<file path="src/rtl/axi_rd_burst_arbiter.sv">
// Round-robin read-channel arbiter: one AXI4 read transaction per grant,
// tracked from the AR handshake to the final R beat using the captured ARLEN.
// Also flags RLAST/length mismatches and force-releases a stalled owner.
module axi_rd_burst_arbiter #(
    parameter int N_MST   = 4,
    parameter int LEN_W   = 8,
    parameter int TIMEOUT = 1024
) (
    input  logic             ACLK,
    input  logic             ARESETn,
    input  logic [N_MST-1:0] m_arvalid,
    input  logic             s_arready,
    input  logic [LEN_W-1:0] s_arlen,
    input  logic             s_rvalid,
    input  logic             s_rready,
    input  logic             s_rlast,
    output logic [N_MST-1:0] rgrnt,
    output logic             busy,
    output logic             len_err,
    output logic             timeout
);

    localparam int IDX_W = (N_MST > 1) ? $clog2(N_MST) : 1;
    localparam int WD_W  = (TIMEOUT > 1) ? $clog2(TIMEOUT) : 1;
    localparam logic [WD_W-1:0]  WD_LAST    = WD_W'(TIMEOUT - 1);
    localparam logic [IDX_W-1:0] OWNER_INIT = IDX_W'(N_MST - 1);

    typedef enum logic [1:0] {
        IDLE = 2'd0,
        ADDR = 2'd1,
        DATA = 2'd2
    } state_t;

    state_t             state_q, state_d;
    logic [N_MST-1:0]   grant_q, grant_d;
    logic [IDX_W-1:0]   owner_q, owner_d;
    logic [IDX_W-1:0]   last_owner_q, last_owner_d;
    logic [LEN_W-1:0]   beat_cnt_q, beat_cnt_d;
    logic [WD_W-1:0]    wdog_q, wdog_d;
    logic               len_err_q, len_err_d;
    logic               timeout_q, timeout_d;

    logic [IDX_W-1:0]   pick_idx;
    logic               pick_vld;
    logic               ar_hs;
    logic               r_beat;
    logic               wd_expired;
    logic               burst_end;
    logic               do_release;

    // Master index offset+1 places after base, wrapped into 0..N_MST-1.
    function automatic logic [IDX_W-1:0] rr_index(input logic [IDX_W-1:0] base,
                                                  input int offset);
        int sum;
        sum = int'(base) + 1 + offset;
        if (sum >= N_MST) begin
            sum = sum - N_MST;
        end
        return IDX_W'(sum);
    endfunction

    assign ar_hs      = m_arvalid[owner_q] & s_arready;
    assign r_beat     = s_rvalid & s_rready;
    assign wd_expired = (wdog_q == WD_LAST);
    assign burst_end  = (beat_cnt_q == '0) | s_rlast;

    // Round-robin search: first requester starting just after the last owner.
    always_comb begin
        pick_idx = '0;
        pick_vld = 1'b0;
        for (int i = 0; i < N_MST; i++) begin
            if (!pick_vld && m_arvalid[rr_index(last_owner_q, i)]) begin
                pick_vld = 1'b1;
                pick_idx = rr_index(last_owner_q, i);
            end
        end
    end

    // Next-state logic: grant in IDLE, AR handshake in ADDR, beat counting and watchdog in DATA.
    always_comb begin
        state_d      = state_q;
        grant_d      = grant_q;
        owner_d      = owner_q;
        last_owner_d = last_owner_q;
        beat_cnt_d   = beat_cnt_q;
        wdog_d       = wdog_q;
        len_err_d    = 1'b0;
        timeout_d    = 1'b0;
        do_release   = 1'b0;

        case (state_q)
            IDLE: begin
                wdog_d = '0;
                if (pick_vld) begin
                    state_d = ADDR;
                    owner_d = pick_idx;
                    grant_d = N_MST'(1) << pick_idx;
                end
            end
            ADDR: begin
                if (ar_hs) begin
                    beat_cnt_d = s_arlen;
                    wdog_d     = '0;
                    state_d    = DATA;
                end else if (wd_expired) begin
                    do_release = 1'b1;
                    timeout_d  = 1'b1;
                end else begin
                    wdog_d = wdog_q + WD_W'(1);
                end
            end
            DATA: begin
                if (r_beat) begin
                    wdog_d = '0;
                    if (burst_end) begin
                        do_release = 1'b1;
                        len_err_d  = s_rlast ^ (beat_cnt_q == '0);
                    end else begin
                        beat_cnt_d = beat_cnt_q - LEN_W'(1);
                    end
                end else if (wd_expired) begin
                    do_release = 1'b1;
                    timeout_d  = 1'b1;
                end else begin
                    wdog_d = wdog_q + WD_W'(1);
                end
            end
            default: begin
                state_d = IDLE;
                grant_d = '0;
            end
        endcase

        if (do_release) begin
            state_d      = IDLE;
            grant_d      = '0;
            last_owner_d = owner_q;
            beat_cnt_d   = '0;
            wdog_d       = '0;
        end
    end

    // State and output registers; reset drops any grant immediately.
    always_ff @(posedge ACLK or negedge ARESETn) begin
        if (!ARESETn) begin
            state_q      <= IDLE;
            grant_q      <= '0;
            owner_q      <= '0;
            last_owner_q <= OWNER_INIT;
            beat_cnt_q   <= '0;
            wdog_q       <= '0;
            len_err_q    <= 1'b0;
            timeout_q    <= 1'b0;
        end else begin
            state_q      <= state_d;
            grant_q      <= grant_d;
            owner_q      <= owner_d;
            last_owner_q <= last_owner_d;
            beat_cnt_q   <= beat_cnt_d;
            wdog_q       <= wdog_d;
            len_err_q    <= len_err_d;
            timeout_q    <= timeout_d;
        end
    end

    assign rgrnt   = grant_q;
    assign busy    = (state_q != IDLE);
    assign len_err = len_err_q;
    assign timeout = timeout_q;

endmodule
</file>
<file path="config.mk">
export PLATFORM = asap7
export DESIGN_NAME = axi_rd_burst_arbiter
export DESIGN_NICKNAME = d
export VERILOG_FILES = /design/src/rtl/axi_rd_burst_arbiter.sv
export SDC_FILE = /design/constraint.sdc
export NUM_CORES = 1
export LEC_CHECK = 0
export ABC_AREA = 1
export BUFFER_PORTS_ARGS = -buffer_cell BUFx2_ASAP7_75t_R
export CELL_PAD_IN_SITES_DETAIL_PLACEMENT = 0
export CELL_PAD_IN_SITES_GLOBAL_PLACEMENT = 1
export CORE_MARGIN = 1.2
export CORE_UTILIZATION = 45
export CORNER = WC
export CTS_CLUSTER_DIAMETER = 40
export CTS_CLUSTER_SIZE = 8
export DETAILED_ROUTE_END_ITERATION = 7
export PLACE_DENSITY = 0.82
export SETUP_SLACK_MARGIN = 15.0
export SLEW_MARGIN = 20
export SYNTH_ARGS = -nofsm -noshare
export SYNTH_HDL_FRONTEND = slang
export SYNTH_SLANG_ARGS = --single-unit
</file>
<file path="constraint.sdc">
# times in ps, capacitances in fF
create_clock -name ACLK -period 620 [get_ports ACLK]
set_input_delay 93 -clock ACLK [delete_from_list [all_inputs] [get_ports ACLK]]
set_output_delay 93 -clock ACLK [all_outputs]
set_load 10 [all_outputs]
</file>
==> results of run 1 <==
-- worst max path at each step --
stage | depth (start not counted) | start | end
3_5_place_dp | 10 | state_q[0]$_DFFE_PN0P_ | beat_cnt_q[6]$_DFFE_PN0P_
4_1_cts | 10 | state_q[0]$_DFFE_PN0P_ | beat_cnt_q[6]$_DFFE_PN0P_
2_1_floorplan | 10 | state_q[0]$_DFFE_PN0P_ | beat_cnt_q[1]$_DFFE_PN0P_
5_1_grt | 10 | state_q[0]$_DFFE_PN0P_ | beat_cnt_q[6]$_DFFE_PN0P_
6_report | 10 | state_q[0]$_DFFE_PN0P_ | beat_cnt_q[6]$_DFFE_PN0P_
3_3_place_gp | 10 | state_q[0]$_DFFE_PN0P_ | beat_cnt_q[0]$_DFFE_PN0P_
-- flip-flops by register name (all words and copies together), names as in the netlist --
name / count
beat_cnt_q: 8
last_owner_q: 2
len_err: 1
owner_q: 2
rgrnt: 4
state_q: 2
timeout: 1
wdog_q: 10
-- cells in the final DEF (no fill, tap or decap), drive strengths merged --
cell	count
AND3	5
NAND3	4
OR2	1
NAND2	40
AND4	1
NOR3	1
DFFASRHQN	30
OAI21	32
AND2	12
BUF	34
OA21	9
NOR2	36
OR3	3
XNOR2	3
AOI211	1
TIEHI	30
AOI21	10
OAI22	5
XOR2	2
INV	45
AO21	17
-- critical path, cell delays in order (launching register included) --
cell and delay [ps]:
DFFASRHQNx1 131, INVx3 28, NOR2x2 32, INVx3 47
AOI21x1 28, AOI21x1 54, OAI21x1 32, OAI21x1 21
BUFx2 91, NAND2x1 36, OAI21x1 17
-- through the flow --
step / instances / worst slack (ps) / power, mW
6_report: 381 / 60.2 / 0.303
5_1_grt: 381 / 29.0 / 0.318
4_1_cts: 381 / 62.2 / 0.305
3_5_place_dp: 374 / 65.8 / 0.274
3_3_place_gp: 374 / 77.7 / 0.272
2_1_floorplan: 292 / 147 / 0.254
-- cell type report --
class | instances | area share (%)
Clock buffer | 7 | 2.04
Inverter | 45 | 5.50
Multi-Input combinational cell | 182 | 49.2
Sequential cell | 30 | 30.0
Tap cell | 60 | 4.62
Tie cell | 30 | 3.46
Timing Repair Buffer | 27 | 5.19
-- routing by layer --
layer  share of wire [%]  vias up  routed length (um)  GRT usage (%)
M1                     -      917                   -              -
M2                    43     1188                 222           12.7
M3                    47       70                 244           10.8
M4                   5.4       26                  28           1.40
M5                   4.8        0                  25           2.61
M6                     0        0                   0              0
M7                     0        -                   0              0
-- logic make-up (layout without fill, tap and decap cells) --
| group | after synthesis | count (layout) |
|---|---|---|
| other cells | 1 | 30 |
| flops | 30 | 30 |
| xor+xnor | 5 | 5 |
| simple gates | 103 | 103 |
| buf+inv | 50 | 79 |
| compound gates | 74 | 74 |
-- power groups by stage --
| stage | registers [mW] | logic, mW | clock network [mW] |
|---|---|---|---|
| floorplan | 0.0719 | 0.182 | 0 |
| finish | 0.0738 | 0.198 | 0.0318 |
| detailed placement | 0.0752 | 0.198 | 0 |
| global placement | 0.0750 | 0.197 | 0 |
| CTS | 0.0740 | 0.199 | 0.0323 |
| global route | 0.0751 | 0.209 | 0.0337 |
==> implementation parameters, run 1 <==
Parameter                              Value

Timing
  Least-Margin Pin Slew    205 ps
  Final-report setup violation count    0
  RSZ-0062 raised after global routing    false
  Post-layout min period    560 ps
  Worst hold-check slack    48.1 ps
  Max-slew headroom at the worst pin    35.9%
  Count of final max-slew check failures    0
  Endpoints failing hold    0
  Maximum clock skew at final layout    8.05 ps
  Max Freq    1790 MHz
  Final cycle utilization of the critical path    90.3%
  Setup TNS    0 ps

Clock network
  Clock transition at the registers of the reported paths    45 ps
  Number of setup buffers added after CTS    0
  Root Driver    BUFx2
  TritonCTS clock tree    done
  Hold-fix buffers at CTS    0
  Number of clock sinks    30
  Count of cells resized by post-cts repair    0
  Number of buffers created by CTS    5
  Clk Latency, worst-skew pair    74 ps
  CTS Buffer Depth    2
  H-tree depth    2

Placement
  Post-detail-place hpwl    426 um
  Port Buffers    24
  Routability congestion estimate from global placement    0.545
  DP Area    37.1 um2

Pwr
  Power share of the clock group    10.5%
  Power density of the placed cells    8000 nW/um2
  Worst-case vdd ir drop    0.00179 V
  Part of the total power dissipated in sequential elements    24.3%
  Fraction of power spent switching nets    52.2%
  Logic gate share of total power    65.2%
  Internal power of the cells    145 uW
  NetSw    158 uW
  Leakage component of the power    344 nW

Job
  Max Cap Viol    0

Logic synthesis
  Synth area leader    DFFASRHQNx1
  Synthesized instance count    263
  Synthesized-area fraction occupied by xor and xnor cells    2.46%
  Dominant cell by count in the synthesized netlist    INVx1
  Largest family of logic cells by synthesized area    simple AND/OR/NAND/NOR gates
  Number of synthesized register bits    30
  Average cell area after synthesis    0.124 um2
  Post-synthesis instance area    32.6 um2
  Area share of and/or/nand/nor cells after synthesis    29.5%
  Complex-gate fraction of the synthesized area    25.2%
  Share of the synthesized area in the top cell type    34.9%
  Synthesized-area fraction occupied by adder cells    0%
  Top cells by area in the synthesized netlist    DFFASRHQNx1 35%, OAI21x1 11%, NAND2x1 10%
  Warning count from the yosys run    1
  Async set-or-reset flop fraction in the synthesized netlist    100%
  Number of library cell types mapped by synthesis    28
  Most numerous cell types in the synthesized netlist    40 x INVx1, 38 x NAND2x1, 34 x NOR2x1, 32 x OAI21x1, 30 x DFFASRHQNx1
  Sequential fraction of the synthesis area    34.9%
  Most used DFF post-synth    DFFASRHQNx1

Cells and area
  Proportion of layout cells with a drive suffix above 1    21.8%
  Multi-input logic area    18.6 um2
  Total inserted antenna cells    0
  Final standard cell utilization of the core    55.5%
  Layout overhead on the synthesized area    16.1%
  Final non-filler cell area    37.9 um2
  Number of inserted filler cells in the final layout    419
  Total number of nets in the final design    339
  Area of all sequential standard cells    11.4 um2

Die
  Core Area    68.2 um2
  Vert. Die Dim    10.9 um
  Initial core utilization    47.8%
  X dimension of the die    10.9 um
  Top-level I/O count    25
  Die area    119 um2
  Core Rows    30

Worst setup path
  Classification of the worst setup path    reg2reg
  Worst setup EP type    register
  R2r setup slk    60 ps
  Critical-path maximum fanout    16
  Setup crit start kind    register
  Reg-to-reg critical path endpoint    beat_cnt_q[6]$_DFFE_PN0P_
  Reg2Reg Depth    10
  Data arrival time of the worst path    600 ps
  Source of the worst register-to-register timing path    state_q[0]$_DFFE_PN0P_
  Data required, critical path    660 ps

Global routing
  First-pass GRT wire length    885 um
  Overflow left after global routing    0
  Largest net degree at the start of global routing    31
  Via count of the first global-routing pass    2,048
  GRT Util Overall    5.62%

Route
  Average detailed-routed wire length per instance    1.37 um
  DR iter-0 viols    24
  Antenna viol nets, final    0
  Average vias per placed instance    5.78
  Final routed DRC violation total    0
  Total via count after detailed routing    2,201
  Post-detailed-routing wire length    521 um
  Detailed-routing iteration count for the pre-antenna-repair pass    3

Min path
  Worst min-delay path category    in2async

Status
  Outcome    complete, no violations
Power figures use the tool's default switching activity.
==> run 2, diff against run 1 <==
--- a/config.mk
+++ b/config.mk
@@ -5,7 +5,6 @@
 export SDC_FILE = /design/constraint.sdc
 export NUM_CORES = 1
 export LEC_CHECK = 0
-export ABC_AREA = 1
 export BUFFER_PORTS_ARGS = -buffer_cell BUFx2_ASAP7_75t_R
 export CELL_PAD_IN_SITES_DETAIL_PLACEMENT = 0
 export CELL_PAD_IN_SITES_GLOBAL_PLACEMENT = 1
==> run 2 against run 1 <==
Final cell count shrank 17%. Sequential share of layout area grew 5.5 points. Power shrank 26%. Maximum frequency grew 11%. Global-route usage grew 0.74 points.
==> implementation parameters, run 2 <==
Parameter                              Value

Route
  Post-detailed-routing wire length    492 um (was 521 um)
  Average detailed-routed wire length per instance    1.55 um (was 1.37 um)
  Average vias per placed instance    6.20 (was 5.78)
  DR iter-0 viols    49 (was 24)
  Total via count after detailed routing    1,965 (was 2,201)
  Amount of wire on M3 after detailed routing    226 um (was 244 um)
  Antenna viol nets, final    0 (unchanged)
  Final routed DRC violation total    0 (unchanged)
  M2 layer wirelength in the final routing    213 um (was 222 um)
  Detailed-routing iteration count for the pre-antenna-repair pass    4 (was 3)
  DR WL M4    39 um (was 28 um)

Timing
  Final cycle utilization of the critical path    81.0% (was 90.3%)
  Max-slew headroom at the worst pin    34.9% (was 35.9%)
  Final-report setup violation count    0 (unchanged)
  Post-layout min period    502 ps (was 560 ps)
  Count of final max-slew check failures    0 (unchanged)
  Endpoints failing hold    0 (unchanged)
  Max Freq    1990 MHz (was 1790 MHz)
  RSZ-0062 raised after global routing    false (unchanged)
  Setup TNS    0 ps (unchanged)
  Maximum clock skew at final layout    7.61 ps (was 8.05 ps)
  Least-Margin Pin Slew    208 ps (was 205 ps)

Die
  Die area    103 um2 (was 119 um2)
  Initial core utilization    46.6% (was 47.8%)
  Core Rows    28 (was 30)
  Core Area    58.0 um2 (was 68.2 um2)
  Vert. Die Dim    10.1 um (was 10.9 um)
  X dimension of the die    10.1 um (was 10.9 um)
  Top-level I/O count    25 (unchanged)

Placement
  Post-detail-place hpwl    370 um (was 426 um)
  Cell count after placement    309 (was 374)
  Port Buffers    24 (unchanged)
  DP Area    31.2 um2 (was 37.1 um2)
  Routability congestion estimate from global placement    0.556 (was 0.545)

Pwr
  Power density of the placed cells    7050 nW/um2 (was 8000 nW/um2)
  Overall power    226 uW (was 303 uW)
  Internal power of the cells    127 uW (was 145 uW)
  Leakage component of the power    293 nW (was 344 nW)
  NetSw    98.3 uW (was 158 uW)
  Fraction of power spent switching nets    43.5% (was 52.2%)
  Power share of the clock group    14.4% (was 10.5%)
  Part of the total power dissipated in sequential elements    32.5% (was 24.3%)
  Worst-case vdd ir drop    0.00168 V (was 0.00179 V)
  Logic gate share of total power    53.1% (was 65.2%)

Logic synthesis
  Synthesized instance count    203 (was 263)
  Sequential fraction of the synthesis area    42.1% (was 34.9%)
  Average cell area after synthesis    0.133 um2 (was 0.124 um2)
  Post-synthesis instance area    27.0 um2 (was 32.6 um2)
  Share of the synthesized area in the top cell type    42.1% (was 34.9%)
  Async set-or-reset flop fraction in the synthesized netlist    100% (unchanged)
  Top cells by area in the synthesized netlist    DFFASRHQNx1 42%, AO21x1 9.1%, AND2x2 5.5% (was DFFASRHQNx1 35%, OAI21x1 11%, NAND2x1 10%)
  Number of library cell types mapped by synthesis    30 (was 28)
  Warning count from the yosys run    1 (unchanged)
  Most numerous cell types in the synthesized netlist    30 x DFFASRHQNx1, 30 x INVx1, 28 x AO21x1, 17 x AND2x2 (was 40 x INVx1, 38 x NAND2x1, 34 x NOR2x1, 32 x OAI21x1, 30 x DFFASRHQNx1)
  Number of synthesized register bits    30 (unchanged)
  Most used DFF post-synth    DFFASRHQNx1 (unchanged)
  Synth area leader    DFFASRHQNx1 (unchanged)

Worst setup path
  Data arrival time of the worst path    570 ps (was 600 ps)
  Data required, critical path    687 ps (was 660 ps)
  Setup crit start kind    register (unchanged)
  Critical-path maximum fanout    8 (was 16)
  Classification of the worst setup path    reg2reg (unchanged)
  Worst setup EP type    register (unchanged)

Status
  Outcome    complete, no violations (unchanged)

Clock network
  Number of buffers created by CTS    5 (unchanged)
  Number of setup buffers added after CTS    0 (unchanged)
  Root Driver    BUFx2 (unchanged)
  CTS Buffer Depth    2 (unchanged)
  Hold-fix buffers at CTS    0 (unchanged)
  Count of cells resized by post-cts repair    0 (unchanged)
  Clock transition at the registers of the reported paths    47 ps (was 45 ps)
  Clk Latency, worst-skew pair    75 ps (was 74 ps)
  Number of clock sinks    30 (unchanged)
  TritonCTS clock tree    done (unchanged)
  H-tree depth    2 (unchanged)

Global routing
  Largest net degree at the start of global routing    31 (unchanged)
  First-pass GRT wire length    830 um (was 885 um)
  GRT Util Overall    6.36% (was 5.62%)
  Via count of the first global-routing pass    1,807 (was 2,048)
  Overflow left after global routing    0 (unchanged)

Cells and area
  Proportion of layout cells with a drive suffix above 1    25.7% (was 21.8%)
  Number of flip-flops in the largest register    10 (unchanged)
  Post-layout instance count excluding filler cells    317 (was 381)
  Commonest cells after routing, fill and taps aside    32 x BUFx2, 30 x INVx1, 30 x DFFASRHQNx1, 30 x TIEHIx1, 28 x AO21x1 (was 40 x INVx1, 38 x NAND2x1, 34 x NOR2x1)
  Final non-filler cell area    32.0 um2 (was 37.9 um2)
  Total number of nets in the final design    278 (was 339)
  Layout overhead on the synthesized area    18.6% (was 16.1%)
  Total inserted antenna cells    0 (unchanged)
  Top register by number of flip-flops    wdog_q (unchanged)
  Leading cell type in the layout, fill and taps excluded    BUFx2 (was INVx1)

Job
  Max Cap Viol    0 (unchanged)

Min path
  Worst min-delay path category    in2reg (was in2async)
run 2: cell types whose count changed after synthesis, moves of 7 or more:
| cell | previous run | this run |
|---|---|---|
| NAND2x1 | 38 | 12 |
| NOR2x1 | 34 | 8 |
| OAI21x1 | 32 | 6 |
| AO21x1 | 17 | 28 |
| INVx1 | 40 | 30 |
| AND3x1 | 5 | 12 |
| AO32x1 | 0 | 7 |
run 2: layer usage:
layer	vias to the layer above	share of wire, %	GRT usage, %
M1	790	-	-
M2	1064	43	15.5
M3	97	46	11.4
M4	14	7.9	2.26
M5	0	2.6	2.05
M6	0	0	0
M7	-	0	0
run 2: cell type report:
type | instances | area, um2
inverters | 30 | 1.31
repair buffers | 26 | 1.90
flip-flops and latches | 30 | 11.4
tie cells | 30 | 1.31
well taps | 56 | 1.63
multi-input cells | 137 | 13.7
clock buffers | 8 | 0.816
fillers | 319 | 25.9
run 2: metrics by stage:
stage               worst slack [ps]  hold WS [ps]  utilization [%]
floorplan                        140          50.2                -
global placement                 128          84.2             53.8
detailed placement               122          82.8             53.8
CTS                              118          31.4             55.3
global route                     103          24.1             55.3
finish                           118          31.8             55.3
run 2: final timing paths:
| path | start | to | slack, ps | cells after the start |
|---|---|---|---|---|
| max | wdog_q[0]$_DFFE_PN0P_ | rgrnt[1]$_DFFE_PN0P_ | 118 | 6 |
| min | s_rlast | len_err$_DFF_PN0_ | 32 | 2 |
| max reg2reg | wdog_q[0]$_DFFE_PN0P_ | rgrnt[1]$_DFFE_PN0P_ | 118 | 6 |
| min reg2reg | rgrnt[2]$_DFFE_PN0P_ | rgrnt[2]$_DFFE_PN0P_ | 82 | 1 |
| max in group asynchronous | ARESETn | last_owner_q[1]$_DFFE_PN1P_ | 473 | 1 |
| min in group asynchronous | ARESETn | wdog_q[4]$_DFFE_PN0P_ | 48 | 1 |
run 2: cells by family (layout without fill, tap and decap cells):
kind of cell           Yosys count  in the layout  synth area share (%)
flip-flops                      30             30                  42.1
AND/OR/NAND/NOR                 69             69                  23.4
other                            1             30                 0.162
buffers and inverters           35             64                  7.02
AO/OA/AOI/OAI                   66             66                  26.1
XOR/XNOR                         2              2                  1.19
run 2: power by group through the flow:
stage	Sequential (mW)	Combinational, mW	Clock, mW
after floorplan	0.0708	0.107	0
after global placement	0.0747	0.119	0
after detailed placement	0.0745	0.120	0
after CTS	0.0734	0.120	0.0328
after global routing	0.0749	0.127	0.0348
final	0.0734	0.120	0.0326
run 2: critical path: stages (launching register included):
cell,delay (ps)
DFFASRHQNx1,119
OR4x1,72
OR4x1,94
OR3x1,54
OA211x2,72
AOI22x1,53
OAI22x1,28
==> run 3, diff against run 2 <==
==> constraint.sdc (replaced) <==
# times in ps, capacitances in fF
create_clock -name ACLK -period 490 [get_ports ACLK]
set_input_delay 73.5 -clock ACLK [delete_from_list [all_inputs] [get_ports ACLK]]
set_output_delay 73.5 -clock ACLK [all_outputs]
set_load 10 [all_outputs]
==> run 3 against run 2 <==
Maximum frequency grew 7.7%. Die area is the same. Register-to-register slack lost 94 ps. Utilization grew 1.7 points. Sequential power grew 20%. Sequential cell count is the same. Final cell count grew 4.1%. Worst setup slack lost 94 ps.
==> implementation parameters, run 3 (same netlist as run 2, synthesis figures left out) <==
Parameter                              Value

Pwr
  Power density of the placed cells    8880 nW/um2 (was 7050 nW/um2)
  Leakage component of the power    312 nW (was 293 nW)
  Worst-case vdd ir drop    0.00169 V (was 0.00168 V)

Global routing
  First-pass GRT wire length    870 um (was 830 um)
  GRT Util Overall    6.63% (was 6.36%)
  Largest net degree at the start of global routing    31 (unchanged)
  Via count of the first global-routing pass    1,972 (was 1,807)
  Overflow left after global routing    0 (unchanged)

Die
  Core Rows    28 (unchanged)
  Vert. Die Dim    10.1 um (unchanged)
  Top-level I/O count    25 (unchanged)
  X dimension of the die    10.1 um (unchanged)
  Die area    103 um2 (unchanged)
  Initial core utilization    46.6% (unchanged)
  Core Area    58.0 um2 (unchanged)

Worst setup path
  Cell Chain, Critical Path    OR4x1 > OR4x2 > OR3x1 > OA211x2 > NAND2x1 > OA21x2 (was OR4x1 > OR4x1 > OR3x1 > OA211x2 > AOI22x1 > OAI22x1)
  Reg2Reg Depth    6 (unchanged)
  Reg-to-reg critical path endpoint    last_owner_q[0]$_DFFE_PN1P_ (was rgrnt[1]$_DFFE_PN0P_)
  Classification of the worst setup path    reg2reg (unchanged)
  Data arrival time of the worst path    512 ps (was 570 ps)
  Maximum cell stage delay along the critical path    101 ps (was 119 ps)
  Source of the worst register-to-register timing path    wdog_q[3]$_DFFE_PN0P_ (was wdog_q[0]$_DFFE_PN0P_)
  Count of buffering cells on the critical path with inverters included    0 (unchanged)
  R2r setup slk    24 ps (was 118 ps)
  CP startpoint    wdog_q[3]$_DFFE_PN0P_ (was wdog_q[0]$_DFFE_PN0P_)
  Data required, critical path    535 ps (was 687 ps)
  Family with the most delay on the worst path    simple AND/OR/NAND/NOR gates (unchanged)
  Worst setup EP type    register (unchanged)
  Crit-path slowest cell    DFFASRHQNx1 (unchanged)
  Setup crit start kind    register (unchanged)
  Critical-path maximum fanout    7 (was 8)

Clock network
  CTS Buffer Depth    2 (unchanged)
  Hold-fix buffers at CTS    0 (unchanged)
  TritonCTS clock tree    done (unchanged)
  Root Driver    BUFx2 (unchanged)
  Number of clock sinks    30 (unchanged)
  H-tree depth    2 (unchanged)
  Clk Latency, worst-skew pair    75 ps (about the same)
  Clock transition at the registers of the reported paths    42 ps (was 47 ps)
  Number of buffers created by CTS    5 (unchanged)

Cells and area
  Total inserted antenna cells    0 (unchanged)
  Leading cell type in the layout, fill and taps excluded    BUFx2 (unchanged)
  Top register by number of flip-flops    wdog_q (unchanged)
  Commonest cells after routing, fill and taps aside    43 x BUFx2, 30 x INVx1, 30 x DFFASRHQNx1, 30 x TIEHIx1, 28 x AO21x1 (was 32 x BUFx2, 30 x INVx1, 30 x DFFASRHQNx1, 30 x TIEHIx1, 28 x AO21x1)
  Number of flip-flops in the largest register    10 (unchanged)
  Final non-filler cell area    33.0 um2 (was 32.0 um2)
  Proportion of layout cells with a drive suffix above 1    29.6% (was 25.7%)
  Total number of nets in the final design    291 (was 278)
  Layout overhead on the synthesized area    22.3% (was 18.6%)

Timing
  Max Freq    2140 MHz (was 1990 MHz)
  Setup TNS    0 ps (unchanged)
  Endpoints failing hold    0 (unchanged)
  Final-report setup violation count    0 (unchanged)
  Max-slew headroom at the worst pin    35.8% (was 34.9%)
  Post-layout min period    466 ps (was 502 ps)
  Maximum clock skew at final layout    8.49 ps (was 7.61 ps)
  Final cycle utilization of the critical path    95.2% (was 81.0%)
  Least-Margin Pin Slew    205 ps (was 208 ps)
  Count of final max-slew check failures    0 (unchanged)
  RSZ-0062 raised after global routing    true (was false)

Job
  Max Cap Viol    0 (unchanged)

Route
  DR iter-0 viols    27 (was 49)
  Average vias per placed instance    6.26 (was 6.20)
  Detailed-routing iteration count for the pre-antenna-repair pass    4 (unchanged)
  Final routed DRC violation total    0 (unchanged)
  Average detailed-routed wire length per instance    1.59 um (was 1.55 um)
  Post-detailed-routing wire length    526 um (was 492 um)
  Total via count after detailed routing    2,065 (was 1,965)
  Antenna viol nets, final    0 (unchanged)

Placement
  Post-detail-place hpwl    396 um (was 370 um)
  DP Area    31.8 um2 (was 31.2 um2)
  Port Buffers    24 (unchanged)
  Routability congestion estimate from global placement    0.557 (was 0.556)

Min path
  Worst min-delay path category    in2reg (unchanged)
  Hold_sp    s_rlast (unchanged)
  Endpoint of the worst hold path    len_err$_DFF_PN0_ (unchanged)
  Instance count along the most critical hold path    2 (unchanged)

Status
  Outcome    complete, no violations (unchanged)
==> run 3: changes by cell type in the layout (fill, tap and decap cells not counted), sizes merged <==
cell	change
BUF	+13
==> run 3: layer usage <==
layer | up-vias | routed length, um | GRT usage (%)
M6 | 0 | 0 | 0
M4 | 14 | 41 | 1.85
M5 | 0 | 16 | 2.22
M2 | 1136 | 204 | 14.5
M7 | - | 0 | 0
M3 | 99 | 263 | 13.6
M1 | 816 | - | -
==> run 3: cell type report <==
type / instances / area [um2]
Multi-Input combinational cell: 137 / 13.7
Timing Repair Buffer: 39 / 2.87
Sequential cell: 30 / 11.4
Tie cell: 30 / 1.31
Inverter: 30 / 1.31
Fill cell: 346 / 24.9
Clock buffer: 8 / 0.816
Tap cell: 56 / 1.63
==> run 3: stage by stage <==
stage	std cells	hold slack (ps)	power, mW	setup slack [ps]	util (%)
after CTS	327	13.4	0.293	22.6	56.6
after global routing	330	10.6	0.306	9.62	57.0
after detailed placement	317	83.1	0.253	11.5	54.9
after floorplan	232	30.7	0.225	11.8	-
final	330	14.8	0.293	23.7	57.0
after global placement	317	82.3	0.251	16.8	54.9
==> run 3: timing repair <==
item / in CTS / in global routing
endpoints found under the setup margin: 6 / 6
setup buffers: 2 / 3
pin swaps: 2 / 5
hold endpoints to repair: 0 / 0
resized for setup: 1 / 0
==> run 3: worst reg2reg max path, delay by kind of cell, from the launching register on <==
kind | cells | stage delay, ps
AOI/OAI and AO/OA | 2 | 108
and+or+nand+nor | 4 | 230
DFF | 1 | 101
==> run 3: report_power, final <==
part           switching [mW]  internal [mW]
combinational          0.0928         0.0712
clock                  0.0190         0.0217
sequential             0.0147         0.0735
==> run 3: how the worst max path moves through the flow <==
stage,to,slack [ps],cells after the start
2_1_floorplan,last_owner_q[0]$_DFFE_PN1P_,12,8
3_3_place_gp,rgrnt[1]$_DFFE_PN0P_,17,6
3_5_place_dp,rgrnt[0]$_DFFE_PN0P_,12,6
4_1_cts,rgrnt[0]$_DFFE_PN0P_,23,6
5_1_grt,rgrnt[1]$_DFFE_PN0P_,10,6
6_report,last_owner_q[0]$_DFFE_PN1P_,24,6
